### src/rtl/md_pkg.sv
// Shared types and constants for the multiply/divide unit.
package md_pkg;

  localparam int unsigned XLEN       = 32;
  localparam int unsigned MUL_CYCLES = 4;
  localparam int unsigned DIV_ITERS  = 32;
  localparam int unsigned CNT_W      = 5;

  typedef enum logic [2:0] {
    MD_NONE = 3'b000,
    MD_MULT = 3'b001,
    MD_DIV  = 3'b010,
    MD_MTHI = 3'b011,
    MD_MTLO = 3'b100
  } md_func_e;

  typedef enum logic [1:0] {
    S_IDLE   = 2'b00,
    S_MUL    = 2'b01,
    S_DIV    = 2'b10,
    S_DIVFIX = 2'b11
  } md_state_e;

endpackage

### src/rtl/md_divider.sv
// Unsigned restoring divider: one quotient bit per clock, MSB first.
module md_divider
  import md_pkg::*;
(
  input  logic            clk,
  input  logic            rst,
  input  logic            start,
  input  logic [XLEN-1:0] dividend,
  input  logic [XLEN-1:0] divisor,
  output logic [XLEN-1:0] quotient,
  output logic [XLEN-1:0] remainder,
  output logic            done
);

  localparam int unsigned ITER_W = $clog2(DIV_ITERS + 1);

  logic [XLEN-1:0]   rem;
  logic [XLEN-1:0]   quo;
  logic [XLEN-1:0]   dvs;
  logic [ITER_W-1:0] cnt;
  logic [XLEN:0]     trial;
  logic [XLEN:0]     diff;

  // Shift in the next dividend bit and trial-subtract the divisor.
  always_comb begin
    trial = {rem, quo[XLEN-1]};
    diff  = trial - {1'b0, dvs};
  end

  // Iteration registers; a zero divisor skips the iterations entirely.
  always_ff @(posedge clk or posedge rst) begin
    if (rst) begin
      rem  <= '0;
      quo  <= '0;
      dvs  <= '0;
      cnt  <= '0;
      done <= 1'b0;
    end else if (start) begin
      rem  <= '0;
      quo  <= dividend;
      dvs  <= divisor;
      cnt  <= (divisor == '0) ? '0 : ITER_W'(DIV_ITERS);
      done <= (divisor == '0);
    end else if (cnt != '0) begin
      if (!diff[XLEN]) begin
        rem <= diff[XLEN-1:0];
        quo <= {quo[XLEN-2:0], 1'b1};
      end else begin
        rem <= trial[XLEN-1:0];
        quo <= {quo[XLEN-2:0], 1'b0};
      end
      cnt  <= cnt - ITER_W'(1);
      done <= (cnt == ITER_W'(1));
    end
  end

  assign quotient  = quo;
  assign remainder = rem;

endmodule

### src/rtl/md_unit.sv
// HI/LO multiply/divide unit: fixed-latency MULT, iterative DIV, MTHI/MTLO.
module md_unit
  import md_pkg::*;
(
  input  logic            clk,
  input  logic            rst,
  input  logic            md_start,
  input  logic [2:0]      md_func,
  input  logic            md_sign,
  input  logic            ex_flush,
  input  logic [XLEN-1:0] rs_val,
  input  logic [XLEN-1:0] rt_val,
  output logic            busy,
  output logic            md_done,
  output logic [XLEN-1:0] hi,
  output logic [XLEN-1:0] lo
);

  md_state_e        state;
  md_state_e        state_next;
  md_func_e         func;
  logic [CNT_W-1:0] cnt;
  logic [XLEN-1:0]  op_a;
  logic [XLEN-1:0]  op_b;
  logic             sign_r;
  logic             neg_q;
  logic             neg_r;
  logic             div_zero;
  logic             accept_c;
  logic             mul_wr_c;
  logic             div_wr_c;
  logic             div_start_c;
  logic [XLEN-1:0]  mag_a_c;
  logic [XLEN-1:0]  mag_b_c;
  logic [2*XLEN-1:0] ext_a;
  logic [2*XLEN-1:0] ext_b;
  logic [2*XLEN-1:0] product;
  logic [XLEN-1:0]  div_q;
  logic [XLEN-1:0]  div_r;
  logic             div_done;

  assign func = md_func_e'(md_func);

  // State register; busy mirrors the registered state.
  always_ff @(posedge clk or posedge rst) begin
    if (rst) begin
      state <= S_IDLE;
      busy  <= 1'b0;
    end else begin
      state <= state_next;
      busy  <= (state_next != S_IDLE);
    end
  end

  // Accept decode and next-state logic.
  always_comb begin
    state_next  = state;
    accept_c    = 1'b0;
    mul_wr_c    = 1'b0;
    div_wr_c    = 1'b0;
    div_start_c = 1'b0;
    case (state)
      S_IDLE: begin
        if (md_start && !ex_flush) begin
          case (func)
            MD_MULT: begin accept_c = 1'b1; state_next = S_MUL; end
            MD_DIV:  begin accept_c = 1'b1; div_start_c = 1'b1; state_next = S_DIV; end
            MD_MTHI, MD_MTLO: accept_c = 1'b1;
            default: accept_c = 1'b0;
          endcase
        end
      end
      S_MUL: begin
        if (cnt == '0) begin
          mul_wr_c   = 1'b1;
          state_next = S_IDLE;
        end
      end
      S_DIV: begin
        if (cnt == '0) state_next = S_DIVFIX;
      end
      S_DIVFIX: begin
        div_wr_c   = div_done;
        state_next = S_IDLE;
      end
      default: state_next = S_IDLE;
    endcase
  end

  // Operand magnitudes for the divider and extended operands for the product.
  always_comb begin
    mag_a_c = (md_sign && rs_val[XLEN-1]) ? -rs_val : rs_val;
    mag_b_c = (md_sign && rt_val[XLEN-1]) ? -rt_val : rt_val;
    ext_a   = sign_r ? {{XLEN{op_a[XLEN-1]}}, op_a} : {{XLEN{1'b0}}, op_a};
    ext_b   = sign_r ? {{XLEN{op_b[XLEN-1]}}, op_b} : {{XLEN{1'b0}}, op_b};
    product = ext_a * ext_b;
  end

  // Operand latches, sequencing counter and HI/LO write-back.
  always_ff @(posedge clk or posedge rst) begin
    if (rst) begin
      cnt      <= '0;
      op_a     <= '0;
      op_b     <= '0;
      sign_r   <= 1'b0;
      neg_q    <= 1'b0;
      neg_r    <= 1'b0;
      div_zero <= 1'b0;
      hi       <= '0;
      lo       <= '0;
      md_done  <= 1'b0;
    end else begin
      md_done <= mul_wr_c | div_wr_c;
      if (accept_c) begin
        case (func)
          MD_MTHI: hi <= rs_val;
          MD_MTLO: lo <= rs_val;
          MD_MULT: begin
            op_a   <= rs_val;
            op_b   <= rt_val;
            sign_r <= md_sign;
            cnt    <= CNT_W'(MUL_CYCLES - 1);
          end
          MD_DIV: begin
            op_a     <= rs_val;
            neg_q    <= md_sign & (rs_val[XLEN-1] ^ rt_val[XLEN-1]);
            neg_r    <= md_sign & rs_val[XLEN-1];
            div_zero <= (rt_val == '0);
            cnt      <= CNT_W'(DIV_ITERS - 1);
          end
          default: ;
        endcase
      end else if (state != S_IDLE && cnt != '0) begin
        cnt <= cnt - CNT_W'(1);
      end
      if (mul_wr_c) begin
        hi <= product[2*XLEN-1:XLEN];
        lo <= product[XLEN-1:0];
      end
      if (div_wr_c) begin
        if (div_zero) begin
          hi <= op_a;
          lo <= '1;
        end else begin
          hi <= neg_r ? -div_r : div_r;
          lo <= neg_q ? -div_q : div_q;
        end
      end
    end
  end

  md_divider u_divider (
    .clk       (clk),
    .rst       (rst),
    .start     (div_start_c),
    .dividend  (mag_a_c),
    .divisor   (mag_b_c),
    .quotient  (div_q),
    .remainder (div_r),
    .done      (div_done)
  );

endmodule

### config.mk
export PLATFORM = ihp-sg13g2
export DESIGN_NAME = md_unit
export DESIGN_NICKNAME = d
export VERILOG_FILES = /design/src/rtl/md_pkg.sv /design/src/rtl/md_divider.sv /design/src/rtl/md_unit.sv
export SDC_FILE = /design/constraint.sdc
export NUM_CORES = 2
export LEC_CHECK = 0
export ABC_AREA = 1
export ABC_CLOCK_PERIOD_IN_PS = 12250
export BUFFER_PORTS_ARGS = -buffer_cell sg13g2_buf_1
export CAP_MARGIN = 20
export CORE_ASPECT_RATIO = 0.9
export CORE_UTILIZATION = 40
export DETAILED_ROUTE_END_ITERATION = 6
export PLACE_DENSITY_LB_ADDON = 0.25
export SLEW_MARGIN = 20
export SYNTH_ARGS = -nofsm -noshare
export SYNTH_HDL_FRONTEND = slang
export SYNTH_SLANG_ARGS = --single-unit
### constraint.sdc
create_clock -name clk -period 12.25 [get_ports clk]
set_input_delay 0.6125 -clock clk [delete_from_list [all_inputs] [get_ports clk]]
set_output_delay 0.6125 -clock clk [all_outputs]
set_load 0.01 [all_outputs]
# [Word-level counts from Yosys, hierarchy flattened]
# Index checks and enable logic that the tools add are counted.
[totals] ff_bits=244 latch_bits=0 ramBits=0 rom_bits=0 input_bits=72 out_inout_bits=66 elab_cells=108 n_memories=0
[classes] n_addsub=7 multipliers=1 div_mod_pow=0 order_cmp=0 eq_ne=9 shifts=0 mux=44 bitwise=4 n_reduce_logical=26
[op_table] cell="32-bit 2-to-1 mux" count=19
[op_table] cell="64-bit 2-to-1 mux" count=2
[op_table] cell="32-bit negator" count=4
[op_table] cell="32-bit logical NOT" count=2
[op_table] cell="64-bit by 64-bit multiplier with 64-bit output" count=1
[op_table] cell="33-bit by 32-bit subtractor with 33-bit output" count=1
[op_table] cell="6-bit 2-to-1 mux" count=3
[op_table] cell="1-bit 2-to-1 mux" count=12
[op_table] cell="2-bit AND reduction" count=6
[op_table] cell="5-bit 2-to-1 mux" count=2
[op_table] cell="5-bit one-hot mux with 2 select lines" count=1
[op_table] cell="3-bit nonzero test" count=3
[op_table] cell="2-bit one-hot mux with 4 select lines" count=1
[op_table] cell="2-bit nonzero test" count=4
[op_table] cell="3-bit by 2-bit equality test with 1-bit output, second input constant" count=2
[op_table] cell="6-bit by 1-bit equality test with 1-bit output, second input constant" count=1
[op_table] cell="2-bit 2-to-1 mux" count=3
[op_table] cell="6-bit nonzero test" count=1
[op_table] cell="6-bit by 1-bit subtractor with 6-bit output, second input constant" count=1
[op_table] cell="5-bit logical NOT" count=1
[op_table] cell="5-bit nonzero test" count=1
[op_table] cell="5-bit by 1-bit subtractor with 5-bit output, second input constant" count=1
[op_table] cell="2-bit equality test, second input constant" count=2
[op_table] cell="1-bit logical AND" count=4
[op_table] cell="other kinds (12)" count=13

# [Longest topological paths before layout]
[depth] depth_word=8 ltp_mapped=83 depth_no_buf=81

# [Cells and area by module]
# From an unflattened synthesis, not the netlist that was laid out.
[unflattened] hier_cells=11902 area_unflattened_um2=127088.5
[by_module_without_submodules] module="md_unit" instances=1 cells_per_inst=11120 area_per_inst_um2=116107.4 seq_area_each_um2=6907.4
[by_module_without_submodules] module="md_divider" instances=1 cells_per_inst=782 area_per_inst_um2=10981.1 seq_area_each_um2=5045.8

# [Worst setup path after synthesis]
# No wires, ideal clock.
[synth_path] path_kind="register -> register" start="register op_a[0]" end="register hi[31]" setup_ns=0.121 t_arrival_ns=4.951 path_slack_ns=7.178 stages_incl_launch_ff=64 n_path_buf=7 synth_period_minus_slack_ns=5.072 cell_sequence="dfrbpq_1 -> buf_16 -> buf_16 -> nand2_2 -> nor2_2 -> buf_8 -> a22oi_1 -> buf_8 -> inv_16 -> nand2_2 -> nand2_2 -> inv_4 -> nor2_2 -> inv_4 -> nand2_2 -> buf_8 -> inv_8 -> nand2_1 -> (+28 left out) -> nand2_2 -> nand2_2 -> nand2_2 -> nand2_2 -> nand2_2 -> nand3_1 -> nand2_2 -> nand2_2 -> nand2_2 -> nand2_2 -> nand2_2 -> nand2_2 -> nand2_2 -> nand2_2 -> nand2_2 -> o21ai_1 -> nand2_2 -> a21oi_2"
[synth_via] elab_chain_cells=4
[synth_rtl] item="start: declaration" line="md_unit.sv:23" text="logic [XLEN-1:0] op_a;"
[synth_rtl] item="start signal: assignment" line="md_unit.sv:119" text="op_a <= rs_val;"
[synth_rtl] item="start signal: assignment" line="md_unit.sv:125" text="op_a <= rs_val;"
[synth_rtl] item="64-bit 2-to-1 mux" line="md_unit.sv:94" text="ext_a = sign_r ? {{XLEN{op_a[XLEN-1]}}, op_a} : {{XLEN{1'b0}}, op_a};"
[synth_rtl] item="64-bit by 64-bit multiplier with 64-bit output" line="md_unit.sv:96" text="product = ext_a * ext_b;"
[synth_rtl] item="32-bit 2-to-1 mux" line="md_unit.sv:136" text="if (mul_wr_c) begin"
[synth_rtl] item="32-bit 2-to-1 mux" line="md_unit.sv:140" text="if (div_wr_c) begin"
[synth_rtl] item="end signal: assignment" line="md_unit.sv:137" text="hi <= product[2*XLEN-1:XLEN];"
[synth_rtl] item="end signal: assignment" line="md_unit.sv:142" text="hi <= op_a;"
[synth_rtl] item="end signal: assignment" line="md_unit.sv:145" text="hi <= neg_r ? -div_r : div_r;"
[synth_rtl] item="end: declaration" line="md_unit.sv:15" text="output logic [XLEN-1:0] hi,"
# Every way passes these cells.
# A chain may end at the register's enable or synchronous reset.

# [Worst setup path in the final report]
[layout_path] start="register op_a[11]" end="register hi[31]"
# Same word-level chain as after synthesis.

==> results.json <==
{
  "cp_max_fo": 8,
  "finalCriticalPeriod_ns": 7.24,
  "root_buffer": "buf_16",
  "drt-initial-drc-count": 4567,
  "cts.sinks": 244,
  "critPathKind": "reg2reg",
  "tns_ns": 0,
  "syn_area_um2": 130000,
  "grt_pass1_wl_um": 498000,
  "die_w_um": 635,
  "avgSynthCellArea_um2": 10.9,
  "drv_fanout": 0,
  "hold_violations": 0,
  "initial_utilization": 0.403,
  "drc": 0,
  "grt-ovfl-total": 0,
  "multi_input_area_um2": 99300,
  "rsz0062_at_grt": "false",
  "synth_flop_cell": "dfrbpq_1",
  "cts_setup_buffers": 0,
  "syn2layout_area_growth_pct": -3.14,
  "min_period_over_period": 0.591,
  "setup_violations": 0,
  "coreArea_um2": 322000,
  "yosysSeqAreaShare": 0.0922,
  "nNetsFinal": 12000,
  "ys_warn_count": 1,
  "clock_skew_ns": 0.0101,
  "required_ns": 12.39,
  "antenna_left": 0,
  "rows": 142,
  "synth_seq_cells": 244,
  "cts_tree": "built",
  "first_global_vias": 70200,
  "clk_pin_slew_ns": 0.03,
  "register_area_um2": 12000,
  "hold_path.class": "reg2reg",
  "maxSlewHeadroom": 0.743,
  "clk_path_buf_depth": 3,
  "max_stage_delay_ns": 0.34,
  "dr.pass1.iters": 5,
  "final_cell_mix": "1933 x nand2_1, 1346 x xor2_1, 1325 x xnor2_1, 1309 x inv_1, 979 x nor2_1",
  "cp.arrival_ns": 7.39,
  "cpMaxStageDelayCell": "xnor2_1",
  "worstMarginPinSlew_ns": 0.645,
  "status": "finished, final reports clean",
  "antenna_found_initial": 10,
  "syn_inst": 11900,
  "taps": 0,
  "num_antenna_cells": 0,
  "syn_nets": 12000,
  "via_per_inst": 6.12,
  "avgRoutedWirePerCell_um": 28.6,
  "vias": 72800,
  "die_h_um": 575,
  "place_congestion": 0.542,
  "mostFrequentLayoutCell": "nand2_1",
  "clk_latency_ns": 0.27,
  "slew_violations": 0,
  "dieArea_um2": 365000,
  "cts_buffers": 40,
  "cts_hold_buf": 0,
  "gr-usage-all-layers": 0.117,
  "htreeDepth": 3,
  "critPathCaptureType": "register",
  "drv_cap": 0,
  "crit_path_start_kind": "register",
  "hpwl_um": 301000,
  "port_buffers": 137,
  "ys_types": 39,
  "drive_gt1_frac": 0.0454,
  "cts_resized": 0,
  "wirelength_um": 341000,
  "nFillCells": 21600,
  "boundaryPins": 138,
  "grt_start_max_net_pins": 9,
  "fmax_mhz": 138,
  "timing.reg2reg.setup_slack_ns": 5.01
}
[cells in the mapped netlist, drive strengths merged (244+ instances only)]
master     n  area [um^2]
inv     1379         7760
a21oi    998         9220
o21ai    664         6020
xor2    1346        19500
dfrbpq   244        12000
nor2    1033         7690
nand2   2243        17400
nand3    426         3860
buf      664        10500
nor2b    343         3140
a21o     374         4750
and2     342         3100
xnor2   1325        19200
nand2b   256         2380
[sequential cells by signal, summed over array words and instances (netlist names)]
register             count
u_divider.cnt            6
u_divider.done           1
u_divider.remainder     32
div_zero                 1
sign_r                   1
hi                      32
u_divider.dvs           32
md_done                  1
state                    2
op_b                    32
neg_q                    1
cnt                      5
op_a                    32
lo                      32
u_divider.quotient      32
neg_r                    1
busy                     1
[cell families after synthesis]
group | count (synthesis) | share of synthesized area
buffers and inverters | 2044 | 0.141
flip-flops | 244 | 0.0922
multiplexers | 17 | 0.00238
AO/OA/AOI/OAI | 2158 | 0.165
XOR/XNOR | 2671 | 0.299
AND/OR/NAND/NOR | 4758 | 0.300
[metrics by stage]
stage               hold slack, ns  setup slack, ns  instance area, um^2  std cells  utilization
floorplan                    0.246             7.18               130000      11900            -
global placement             0.268             5.13               124000      11900        0.384
detailed placement           0.266             5.06               124000      11900        0.384
CTS                          0.273             5.06               126000      11900        0.390
global route                 0.290             4.38               126000      11900        0.390
finish                       0.267             5.01               126000      11900        0.390
[area by class of cell]
cell class                 instances  share of cell area
multi-input combinational       9604               0.791
sequential                       244              0.0952
inverter                        1379              0.0618
timing repair buffer             635              0.0367
clock buffer                      42              0.0150
clock inverter                     1           0.0000434
[critical path, delay by kind of cell (launching register included)]
family,cells,cell delay [ns]
DFF,1,0.21
AOI/OAI and AO/OA,7,1.03
and+or+nand+nor,19,1.76
xor gates and xnor gates,14,2.57
buffers and inverters,7,1.53
[path summary, 6_finish.rpt]
path / start / end / cells after the start
max in group asynchronous: rst / op_a[13]$_DFFE_PP0P_ / 9
worst max-delay path: op_a[11]$_DFFE_PP0P_ / hi[31]$_DFFE_PP0P_ / 47
worst max register to register: op_a[11]$_DFFE_PP0P_ / hi[31]$_DFFE_PP0P_ / 47
worst min-delay path: u_divider.cnt[0]$_DFFE_PP0P_ / u_divider.cnt[0]$_DFFE_PP0P_ / 1
worst min register to register: u_divider.cnt[0]$_DFFE_PP0P_ / u_divider.cnt[0]$_DFFE_PP0P_ / 1
min in group asynchronous: rst / cnt[0]$_DFFE_PP0P_ / 2
[routing by layer]
| metal | vias up | track usage | wire length [um] |
|---|---|---|---|
| Metal1 | 37000 | - | - |
| Metal2 | 33500 | 0.261 | 158000 |
| Metal3 | 2274 | 0.202 | 161000 |
| Metal4 | 63 | 0.00799 | 21300 |
| Metal5 | - | 0.000313 | 810 |
Power is left out: the tool's default activity adds up to more than one toggle a clock period on the data nets, which glitch-free logic cannot reach.
